--- config.mk ---
export PLATFORM = ihp-sg13g2
export DESIGN_NAME = bcd_to_bi_seq
export DESIGN_NICKNAME = d
export VERILOG_FILES = /design/src/rtl/bcd_to_bi_seq.sv
export SDC_FILE = /design/constraint.sdc
export NUM_CORES = 1
export LEC_CHECK = 0
export BUFFER_PORTS_ARGS = -buffer_cell sg13g2_buf_2
export CAP_MARGIN = 20
export CELL_PAD_IN_SITES_DETAIL_PLACEMENT = 2
export CELL_PAD_IN_SITES_GLOBAL_PLACEMENT = 2
export CORE_ASPECT_RATIO = 0.75
export CORE_MARGIN = 20
export CORE_UTILIZATION = 34
export DETAILED_ROUTE_END_ITERATION = 12
export HOLD_SLACK_MARGIN = 0.06
export PLACE_DENSITY_LB_ADDON = 0.2
export SYNTH_ARGS = -nofsm -noshare
export SYNTH_HDL_FRONTEND = slang
export SYNTH_SLANG_ARGS = --single-unit
--- constraint.sdc ---
create_clock -name clk -period 1.5 [get_ports clk]
set_clock_uncertainty 0.15 [all_clocks]
set_input_delay 0.075 -clock clk [delete_from_list [all_inputs] [get_ports clk]]
set_output_delay 0.075 -clock clk [all_outputs]
set_load 0.005 [all_outputs]
--- src/rtl/bcd_to_bi_seq.sv ---
// Sequential packed-BCD to binary converter: one digit per clock, MS digit first,
// with a valid/ready handshake on both the request and the result side.
module bcd_to_bi_seq #(
   parameter int NDIGITS = 3,
   parameter int BIN_W   = 10
) (
   input  logic                   clk,
   input  logic                   rst,
   input  logic                   in_valid,
   output logic                   in_ready,
   input  logic [4*NDIGITS-1:0]   bcd_in,
   output logic                   out_valid,
   input  logic                   out_ready,
   output logic [BIN_W-1:0]       bin_out,
   output logic                   err
);

   localparam int CNT_W = (NDIGITS > 1) ? $clog2(NDIGITS) : 1;

   typedef enum logic [1:0] {
      IDLE = 2'd0,
      CONV = 2'd1,
      DONE = 2'd2
   } state_t;

   function automatic logic digit_bad(input logic [3:0] d);
      return (d > 4'd9);
   endfunction

   state_t                 state_r;
   state_t                 state_nx_s;
   logic [4*NDIGITS-1:0]   shift_r;
   logic [BIN_W-1:0]       acc_r;
   logic                   err_acc_r;
   logic [CNT_W-1:0]       cnt_r;
   logic                   in_ready_r;
   logic                   out_valid_r;
   logic [BIN_W-1:0]       bin_out_r;
   logic                   err_out_r;

   logic [3:0]             digit_s;
   logic [BIN_W-1:0]       acc_nx_s;
   logic                   err_nx_s;

   // Digit datapath: acc*10 + d; the x10 product is taken modulo 2**BIN_W directly,
   // which equals truncating the wider product.
   always_comb begin
      digit_s  = shift_r[4*NDIGITS-1 -: 4];
      acc_nx_s = (acc_r << 3'd3) + (acc_r << 3'd1) + BIN_W'(digit_s);
      err_nx_s = err_acc_r | digit_bad(digit_s);
   end

   // Next-state logic.
   always_comb begin
      state_nx_s = state_r;
      case (state_r)
         IDLE: begin
            if (in_valid) begin
               state_nx_s = CONV;
            end else begin
               state_nx_s = IDLE;
            end
         end
         CONV: begin
            if (cnt_r == {CNT_W{1'b0}}) begin
               state_nx_s = DONE;
            end else begin
               state_nx_s = CONV;
            end
         end
         DONE: begin
            if (out_ready) begin
               state_nx_s = IDLE;
            end else begin
               state_nx_s = DONE;
            end
         end
         default: state_nx_s = IDLE;
      endcase
   end

   // State, datapath and registered handshake/result outputs.
   always_ff @(posedge clk) begin
      if (rst) begin
         state_r     <= IDLE;
         shift_r     <= '0;
         acc_r       <= '0;
         err_acc_r   <= 1'b0;
         cnt_r       <= '0;
         in_ready_r  <= 1'b1;
         out_valid_r <= 1'b0;
         bin_out_r   <= '0;
         err_out_r   <= 1'b0;
      end else begin
         state_r     <= state_nx_s;
         in_ready_r  <= (state_nx_s == IDLE);
         out_valid_r <= (state_nx_s == DONE);
         case (state_r)
            IDLE: begin
               if (in_valid) begin
                  shift_r   <= bcd_in;
                  acc_r     <= '0;
                  err_acc_r <= 1'b0;
                  cnt_r     <= CNT_W'(NDIGITS - 1);
               end
            end
            CONV: begin
               acc_r     <= acc_nx_s;
               err_acc_r <= err_nx_s;
               shift_r   <= shift_r << 3'd4;
               cnt_r     <= cnt_r - CNT_W'(1);
               // Result is latched on the last digit so DONE presents it stably.
               if (cnt_r == {CNT_W{1'b0}}) begin
                  bin_out_r <= err_nx_s ? {BIN_W{1'b0}} : acc_nx_s;
                  err_out_r <= err_nx_s;
               end
            end
            DONE: begin
               bin_out_r <= bin_out_r;
            end
            default: begin
               bin_out_r <= '0;
               err_out_r <= 1'b0;
            end
         endcase
      end
   end

   assign in_ready  = in_ready_r;
   assign out_valid = out_valid_r;
   assign bin_out   = bin_out_r;
   assign err       = err_out_r;

endmodule

==> impl_metrics.toml, run 1 <==
[drt]
wl_metal4_um = 45
finalWirelength_um = 10800
num_vias = 2354
dr_wl_metal3_um = 4920
ant_nets = 0
wl_metal2_um = 5850
drc = 0
drtIter0Drc = 127
dr.max_layer_used = "Metal4"
firstDrtPassIters = 4
wire_per_inst_um = 26.0
post_drt_via_cell_ratio = 5.66

[die]
die_w_um = 169
die_area_mm2 = 0.0230
rows = 24
core_area_mm2 = 0.0116
nWellTaps = 0
initial_core_util_pct = 36.3
pin_count = 29
die_h_um = 136

[sta]
worst_slack_ps = -20.9
max_clock_freq_mhz = 657
final-setup-viol-count = 4
relSlewSlack_pct = 90.2
worstMarginPinSlew_ps = 247
tns_ps = -50.1
final-hold-violation-count = 0
min_period_over_period_pct = 101
fin_crit_ps = 1520
fanout_violations = 0
rsz0062_at_grt = "true"
slew_violations = 0

[worst_setup_path]
crit_path_max_fanout = 7
path_cells = "o21ai_1, a221oi_1, buf_1, buf_1, inv_2, a221oi_1, xnor2_1, buf_2, o21ai_1"
worst_ep_required_time_ps = 1460
critPathCaptureType = "flip-flop"
criticalPathCategory = "flip-flop to flip-flop"
cp_slowest_stage_delay_ps = 230
cp-start-kind = "flip-flop"
arrival_ps = 1480
crit_slowest_cell = "dfrbpq_2"

[placement]
place_inst = 379
dpl-instance-area_mm2 = 0.00488
io_buffer_count = 28
dp_hpwl_um = 8060
gp_congestion = 0.481

[clock_tree]
clock_path_buffers = 2
cts-root-buf = "buf_4"
cts.sinks = 38
clk_pin_slew_ps = 50
cts-htree-levels = 3
cts_tree = "built"
clock_latency_ps = 230
cts_inserted_buffers = 9

[yosys]
synthTopCellsByArea = "dfrbpq_1 44%, o21ai_1 7.1%, nand2_1 6.4%, a21oi_1 6.0%, nor2_1 5.7%"
syn_inst = 282
synth_area_per_cell_um2 = 15.0
synth_top_area_cell = "dfrbpq_1"
yosys_warnings = 1
yosys_register_bits = 38
synth.yosys.seq_area_share_pct = 44.2
ys_types = 27
synth_area_mm2 = 0.00422
synth_top_area_share_pct = 44.2

[flow_run]
maxCapViolCount = 0

[finish]
diodes = 0
fin_cells = 416
flow.area_growth_from_synthesis_pct = 28.9
nNetsFinal = 432
drive_gt1_share_pct = 17.1
postLayoutCellArea_mm2 = 0.00543

[global_route]
grt_pass1_wl_um = 16900
grt_start_max_net_pins = 9
antenna_found_initial = 0
grt_use_total_pct = 6.59
overflow = 0
grt_pass1_vias = 2603

[power]
powerDensity_mw_per_mm2 = 432
ir_worst_vdd_mv = 6.80
p_leak_uw = 0.398

[min_path]
worstHoldPathType = "flip-flop to flip-flop"

[run_status]
failed_checks = "negative setup slack"
outcome = "complete, but fails checks"
cell type report:
class / instances / area, um2
inverter: 11 / 65.3
clock inverter: 2 / 10.9
clock buffer: 9 / 131
timing repair buffer: 106 / 998
fill: 800 / 6190
multi-input combinational: 212 / 2080
sequential: 38 / 1870
tie: 38 / 276
synthesized netlist by cell type (all sizes together):
cell type   n
dfrbpq     38
nand2      37
nor2       33
o21ai      33
a21oi      30
buf        20
a22oi      12
inv        11
xnor2      11
nand2b     10
nand3       9
a221oi      7
xor2        6
nor2b       5
nor3        5
nor4        4
mux2        3
a21o        2
nand3b      2
nand4       1
or3         1
or4         1
tiehi       1
power breakdown:
| part | switching [uW] | total (uW) | internal, uW |
|---|---|---|---|
| Sequential | 38.6 | 1490 | 1450 |
| Clock | 250 | 475 | 224 |
| Combinational | 229 | 386 | 157 |
| Total | 517 | 2350 | 1830 |
cells in the final DEF, fill, tap and decap left out, types with 4 or more instances in the layout:
cell           instances
buf_4                 12
buf_1                 49
tiehi                 38
nand2b_1              10
a221oi_1               7
o21ai_1               33
nand2_1               36
a22oi_1               12
nand3_1                9
nor3_1                 4
dfrbpq_2               6
dlygate4sd3_1         15
nor2_1                31
inv_1                 10
nor2b_1                5
a21oi_1               26
a21oi_2                4
xor2_1                 6
buf_2                 39
xnor2_1               11
dfrbpq_1              32
routing by layer:
layer	track usage, %	vias up
Metal1	-	1230
Metal4	0	0
Metal5	0	-
Metal3	10.6	16
Metal2	16.5	1108
through the flow:
stage	util (%)	worst slack, ps	total power (uW)	hold WS (ps)
2_1_floorplan	-	76.7	1710	39.3
3_3_place_gp	41.9	-27.4	1810	100
3_5_place_dp	41.9	-146	1820	102
4_1_cts	46.2	-15.6	2330	144
5_1_grt	46.7	-128	2440	160
6_report	46.7	-20.9	2350	140
worst max-delay path: cells and delay by family (launching register included):
family | cells | cell delay (ps)
AO/OA/AOI/OAI | 4 | 520
buffers and inverters | 4 | 370
flip-flops | 1 | 230
XOR/XNOR | 1 | 130
worst paths after layout:
check / from / to / slack (ps) / depth (start not counted)
max: acc_r[2]$_SDFFE_PP0P_ / bin_out[5]$_SDFFE_PP0P_ / -20 / 9
min: bin_out[7]$_SDFFE_PP0P_ / bin_out[7]$_SDFFE_PP0P_ / 140 / 2
max reg2reg: acc_r[2]$_SDFFE_PP0P_ / bin_out[5]$_SDFFE_PP0P_ / -20 / 9
min reg2reg: bin_out[7]$_SDFFE_PP0P_ / bin_out[7]$_SDFFE_PP0P_ / 140 / 2
cells by family after synthesis:
logic type      count (synthesis)  share of synthesized area, %
simple gates                  108                          21.0
compound gates                 84                          19.9
flops                          38                          44.2
buf+inv                        31                          7.62
xor+xnor                       17                          5.85
mux                             3                          1.29
other cells                     1                         0.172
what timing repair did:
item / 4_1_cts / 5_1_grt
setup buffers: 6 / 5
endpoints found under the setup margin: 10 / 18
resized for setup: 13 / 10
pin swaps: 13 / 8
hold buffers: 15 / 0
hold endpoints to repair: 29 / 0
flip-flops by register name, indices dropped and copies added (netlist names):
name,count
cnt_r,2
bin_out,10
in_ready,1
acc_r,9
shift_r,12
err,1
err_acc_r,1
state_r,2
Power figures use the tool's default switching activity.
==> inputs of run 2 (changes only) <==
--- a/config.mk
+++ b/config.mk
@@ -11,7 +11,7 @@
 export CELL_PAD_IN_SITES_GLOBAL_PLACEMENT = 2
 export CORE_ASPECT_RATIO = 0.75
 export CORE_MARGIN = 20
-export CORE_UTILIZATION = 34
+export CORE_UTILIZATION = 35
 export DETAILED_ROUTE_END_ITERATION = 12
 export HOLD_SLACK_MARGIN = 0.06
 export PLACE_DENSITY_LB_ADDON = 0.2
==> constraint.sdc (replaced) <==
create_clock -name clk -period 1.9 [get_ports clk]
set_clock_uncertainty 0.15 [all_clocks]
set_input_delay 0.095 -clock clk [delete_from_list [all_inputs] [get_ports clk]]
set_output_delay 0.095 -clock clk [all_outputs]
set_load 0.005 [all_outputs]
==> impl_metrics.toml, run 2 (synthesized netlist as in run 1, its figures left out) <==
[drt]
firstDrtPassIters = 4
wire_per_inst_um = 26.3
wl_metal4_um = 13
ant_nets = 0
dr_wl_metal3_um = 4550
drc = 0
wl_metal2_um = 5280
drtIter0Drc = 95
post_drt_via_cell_ratio = 5.68
finalWirelength_um = 9840
num_vias = 2126

[power]
p_comb_share_pct = 14.2
p_sw_uw = 379
p_sw_share_pct = 21.1
internal-power_uw = 1420
p_leak_uw = 0.409
powerDensity_mw_per_mm2 = 358
ir_worst_vdd_mv = 5.06
share_seq_of_total_power_pct = 65.4
clkPwrFrac_pct = 20.4

[sta]
final-setup-viol-count = 0
tns_ps = 0
fanout_violations = 0
slew_violations = 0
relSlewSlack_pct = 84.2
min_period_over_period_pct = 91.8
final-hold-violation-count = 0
max_clock_freq_mhz = 574
rsz0062_at_grt = "false"
fin_crit_ps = 1740
worstMarginPinSlew_ps = 395
worst_slack_ps = 156

[clock_tree]
cts_tree = "built"
clk_pin_slew_ps = 40
clock_path_buffers = 2
hold_buffers = 15
post_cts.repair.setup_buffers = 0
clock_latency_ps = 220
cts_inserted_buffers = 9
cts.sinks = 38
cts-root-buf = "buf_4"
cts_resized = 0
cts-htree-levels = 3

[placement]
io_buffer_count = 28
place_inst = 348
gp_congestion = 0.486
preCtsSetupSlack_ps = 199
dp_hpwl_um = 7510

[die]
pin_count = 29
die_w_um = 167
initial_core_util_pct = 36.8
die_area_mm2 = 0.0225
nWellTaps = 0
die_h_um = 135
rows = 24
core_area_mm2 = 0.0115

[worst_setup_path]
critPathCaptureType = "flip-flop"
crit_slowest_cell = "dfrbpq_1"
worst_ep_required_time_ps = 1840
worstReg2RegEnd = "bin_out[8]$_SDFFE_PP0P_"
rrSetupSlack_ps = 160
criticalPathCategory = "flip-flop to flip-flop"
crit_path_end = "bin_out[8]$_SDFFE_PP0P_"
critPathBufInv = 1
regToRegStartpoint = "acc_r[3]$_SDFFE_PP0P_"
path_cells = "buf_1, nor3_1, a221oi_1, nor3_2, o21ai_1, mux2_1, xor2_1, o21ai_1"
crit_path_max_fanout = 8
timing.critical_path.mode_cell = "o21ai_1"
arrival_ps = 1690
cp_slowest_stage_delay_ps = 290
crit_start = "acc_r[3]$_SDFFE_PP0P_"
path_delay_family = "compound AO/OA/AOI/OAI gates"
crit_cells = 8
cp-start-kind = "flip-flop"
r2r_cells = 8

[global_route]
grt_start_max_net_pins = 9
grt_pass1_wl_um = 15900
overflow = 0
antenna_found_initial = 0
grt_use_total_pct = 6.16
grt_pass1_vias = 2444

[finish]
drive_gt1_share_pct = 11.2
regMostFlops = "shift_r"
diodes = 0
layout_common_cells = "38 x dfrbpq_1, 38 x tiehi, 37 x nand2_1, 33 x o21ai_1, 33 x nor2_1"
fin_util_pct = 43.8
flow.area_growth_from_synthesis_pct = 19.1
fin_cells = 374
largest_reg_flops = 12
nNetsFinal = 390

[run_status]
outcome = "finished clean"

[flow_run]
maxCapViolCount = 0

[min_path]
hold_depth = 2
worstHoldPathType = "flip-flop to flip-flop"
run 2: final cells by class:
| cell class | instances | area (um2) |
|---|---|---|
| clock buffers | 9 | 131 |
| clock inverters | 2 | 10.9 |
| fillers | 799 | 6430 |
| inverters | 11 | 59.9 |
| multi-input cells | 212 | 2030 |
| flip-flops and latches | 38 | 1860 |
| tie cells | 38 | 276 |
| repair buffers | 64 | 655 |
run 2: worst min path at each step:
stage / start / end
2_1_floorplan: bcd_in[0] / shift_r[0]$_SDFFE_PP0P_
3_3_place_gp: rst / bin_out[3]$_SDFFE_PP0P_
3_5_place_dp: rst / bin_out[3]$_SDFFE_PP0P_
4_1_cts: bin_out[9]$_SDFFE_PP0P_ / bin_out[9]$_SDFFE_PP0P_
5_1_grt: bin_out[9]$_SDFFE_PP0P_ / bin_out[9]$_SDFFE_PP0P_
6_report: bin_out[9]$_SDFFE_PP0P_ / bin_out[9]$_SDFFE_PP0P_
run 2: metrics by stage:
stage | power, uW | cell area [um2] | hold slack [ps]
detailed placement | 1420 | 4630 | 87.1
global route | 1870 | 5020 | 164
CTS | 1810 | 5020 | 143
global placement | 1410 | 4630 | 85.1
floorplan | 1350 | 4490 | 59.3
finish | 1800 | 5020 | 139
run 2: routing by layer:
layer / global-route usage (%) / part of all wire, % / vias up
Metal3: 10.3 / 46 / 6
Metal2: 15.0 / 54 / 976
Metal5: 0 / 0 / -
Metal4: 0 / 0.13 / 0
Metal1: - / - / 1144
run 2: power groups by stage:
stage	Clock, uW	Combinational, uW	Sequential, uW
after floorplan	0	178	1170
after CTS	382	254	1170
after global routing	406	288	1180
after global placement	0	228	1190
after detailed placement	0	232	1190
final	367	255	1170
run 2: worst reg2reg max path: cells and delay by family, from the launching register on:
family | cells | stage delay [ps]
buf+inv | 1 | 180
compound gates | 3 | 470
simple gates | 2 | 190
xor+xnor | 1 | 120
mux | 1 | 210
flops | 1 | 290
==> inputs of run 3 (changes only) <==
--- a/config.mk
+++ b/config.mk
@@ -15,6 +15,7 @@
 export DETAILED_ROUTE_END_ITERATION = 12
 export HOLD_SLACK_MARGIN = 0.06
 export PLACE_DENSITY_LB_ADDON = 0.2
+export SETUP_SLACK_MARGIN = 0.2
 export SYNTH_ARGS = -nofsm -noshare
 export SYNTH_HDL_FRONTEND = slang
 export SYNTH_SLANG_ARGS = --single-unit
==> impl_metrics.toml, run 3 (synthesized netlist as in run 1, its figures left out) <==
[clock_tree]
cts_tree = "built"
cts-root-buf = "buf_4"
clock_latency_ps = 230
cts-htree-levels = 3
clk_pin_slew_ps = 40
cts.sinks = 38
cts_inserted_buffers = 9
clock_path_buffers = 2

[finish]
final_common_cell = "tiehi"
diodes = 0
multi_input_area_mm2 = 0.00204
num-fill-cells = 792
layout_common_cells = "38 x tiehi, 37 x nand2_1, 36 x dfrbpq_1, 33 x o21ai_1, 33 x nor2_1"
nNetsFinal = 392
flow.area_growth_from_synthesis_pct = 20.1
regArea_mm2 = 0.00187
fin_cells = 376
largest_reg_flops = 12
drive_gt1_share_pct = 13.0
regMostFlops = "shift_r"

[worst_setup_path]
rrSetupSlack_ps = 260
crit_path_max_fanout = 8
critPathCaptureType = "flip-flop"
arrival_ps = 1580
criticalPathCategory = "flip-flop to flip-flop"
cp-start-kind = "flip-flop"
crit_start = "acc_r[1]$_SDFFE_PP0P_"
worstReg2RegEnd = "bin_out[8]$_SDFFE_PP0P_"
crit_path_end = "bin_out[8]$_SDFFE_PP0P_"
r2r_cells = 8
regToRegStartpoint = "acc_r[1]$_SDFFE_PP0P_"
worst_ep_required_time_ps = 1840

[placement]
place_inst = 348
io_buffer_count = 28
gp_congestion = 0.486
dp_hpwl_um = 7510

[drt]
wire_per_inst_um = 26.3
drtIter0Drc = 89
wl_metal4_um = 13
dr_wl_metal3_um = 4540
firstDrtPassIters = 4
drc = 0
num_vias = 2148
post_drt_via_cell_ratio = 5.71
finalWirelength_um = 9880
ant_nets = 0
wl_metal2_um = 5320

[sta]
final-hold-violation-count = 0
fanout_violations = 0
fin_crit_ps = 1640
rsz0062_at_grt = "false"
max_clock_freq_mhz = 611
tns_ps = 0
min_period_over_period_pct = 86.2
final-setup-viol-count = 0
relSlewSlack_pct = 84.0
worstMarginPinSlew_ps = 401
slew_violations = 0

[global_route]
grt_use_total_pct = 6.16
overflow = 0
grt_pass1_vias = 2449
grt_pass1_wl_um = 15900
antenna_found_initial = 0
grt_start_max_net_pins = 9

[die]
die_h_um = 135
rows = 24
core_area_mm2 = 0.0115
initial_core_util_pct = 36.8
pin_count = 29
die_w_um = 167
die_area_mm2 = 0.0225
nWellTaps = 0

[flow_run]
maxCapViolCount = 0

[power]
power.total_uw = 1800
p_leak_uw = 0.408
powerDensity_mw_per_mm2 = 355
ir_worst_vdd_mv = 5.07

[min_path]
worstHoldPathType = "flip-flop to flip-flop"

[run_status]
outcome = "finished clean"
run 3: cell types whose count changed in the layout (fill, tap and decap cells not counted):
cell and change:
inv_1 -1, dfrbpq_1 -2, inv_2 +1, nor4_1 -1, buf_2 +2, nor3_1 -1
nor4_2 +1, dfrbpq_2 +2, nor3_2 +1
run 3: repair_timing:
action | CTS | global route
gates resized for setup | 1 | 5
endpoints found under the setup margin | 2 | 10
hold buffers | 15 | 0
pin swaps | 0 | 1
setup buffers | 1 | 1
hold endpoints to repair | 22 | 0
run 3: where the power goes:
group	internal [uW]	switching [uW]
logic	100	157
clock network	177	189
registers	1140	34.0
total	1420	380
run 3: how the worst min path moves through the flow:
stage / depth (start not counted) / to / slack (ps) / from
final: 2 / bin_out[9]$_SDFFE_PP0P_ / 140 / bin_out[9]$_SDFFE_PP0P_
after global routing: 2 / bin_out[9]$_SDFFE_PP0P_ / 160 / bin_out[9]$_SDFFE_PP0P_
after CTS: 2 / bin_out[9]$_SDFFE_PP0P_ / 140 / bin_out[9]$_SDFFE_PP0P_
after detailed placement: 2 / bin_out[3]$_SDFFE_PP0P_ / 90 / rst
after global placement: 2 / bin_out[3]$_SDFFE_PP0P_ / 90 / rst
after floorplan: 2 / shift_r[0]$_SDFFE_PP0P_ / 60 / bcd_in[0]
run 3: stage by stage:
step	hold slack (ps)	utilization (%)	area (um2)	setup WS, ps
floorplan	59.3	-	4490	477
global placement	85.1	40.5	4630	244
detailed placement	87.1	40.5	4630	199
CTS	143	43.9	5030	208
global route	164	44.2	5060	169
finish	139	44.2	5060	263
run 3: worst max-delay path, cell delays in order (launching register included):
cell,delay [ps]
dfrbpq_1,290
o21ai_1,100
a221oi_1,190
buf_2,130
nor3_2,50
o21ai_1,150
mux2_1,210
xor2_1,120
o21ai_1,110
run 3: metal layers:
| metal | part of all wire, % | vias to the layer above | global-route usage (%) |
|---|---|---|---|
| Metal5 | 0 | - | 0 |
| Metal4 | 0.13 | 0 | 0 |
| Metal3 | 46 | 6 | 10.3 |
| Metal2 | 54 | 993 | 15.0 |
| Metal1 | - | 1149 | - |
run 3: final cells by class:
| cell class | instances | area share (%) |
|---|---|---|
| multi-input cells | 212 | 40.4 |
| flip-flops and latches | 38 | 36.8 |
| repair buffers | 66 | 13.3 |
| tie cells | 38 | 5.45 |
| clock buffers | 9 | 2.58 |
| inverters | 11 | 1.22 |
| clock inverters | 2 | 0.215 |
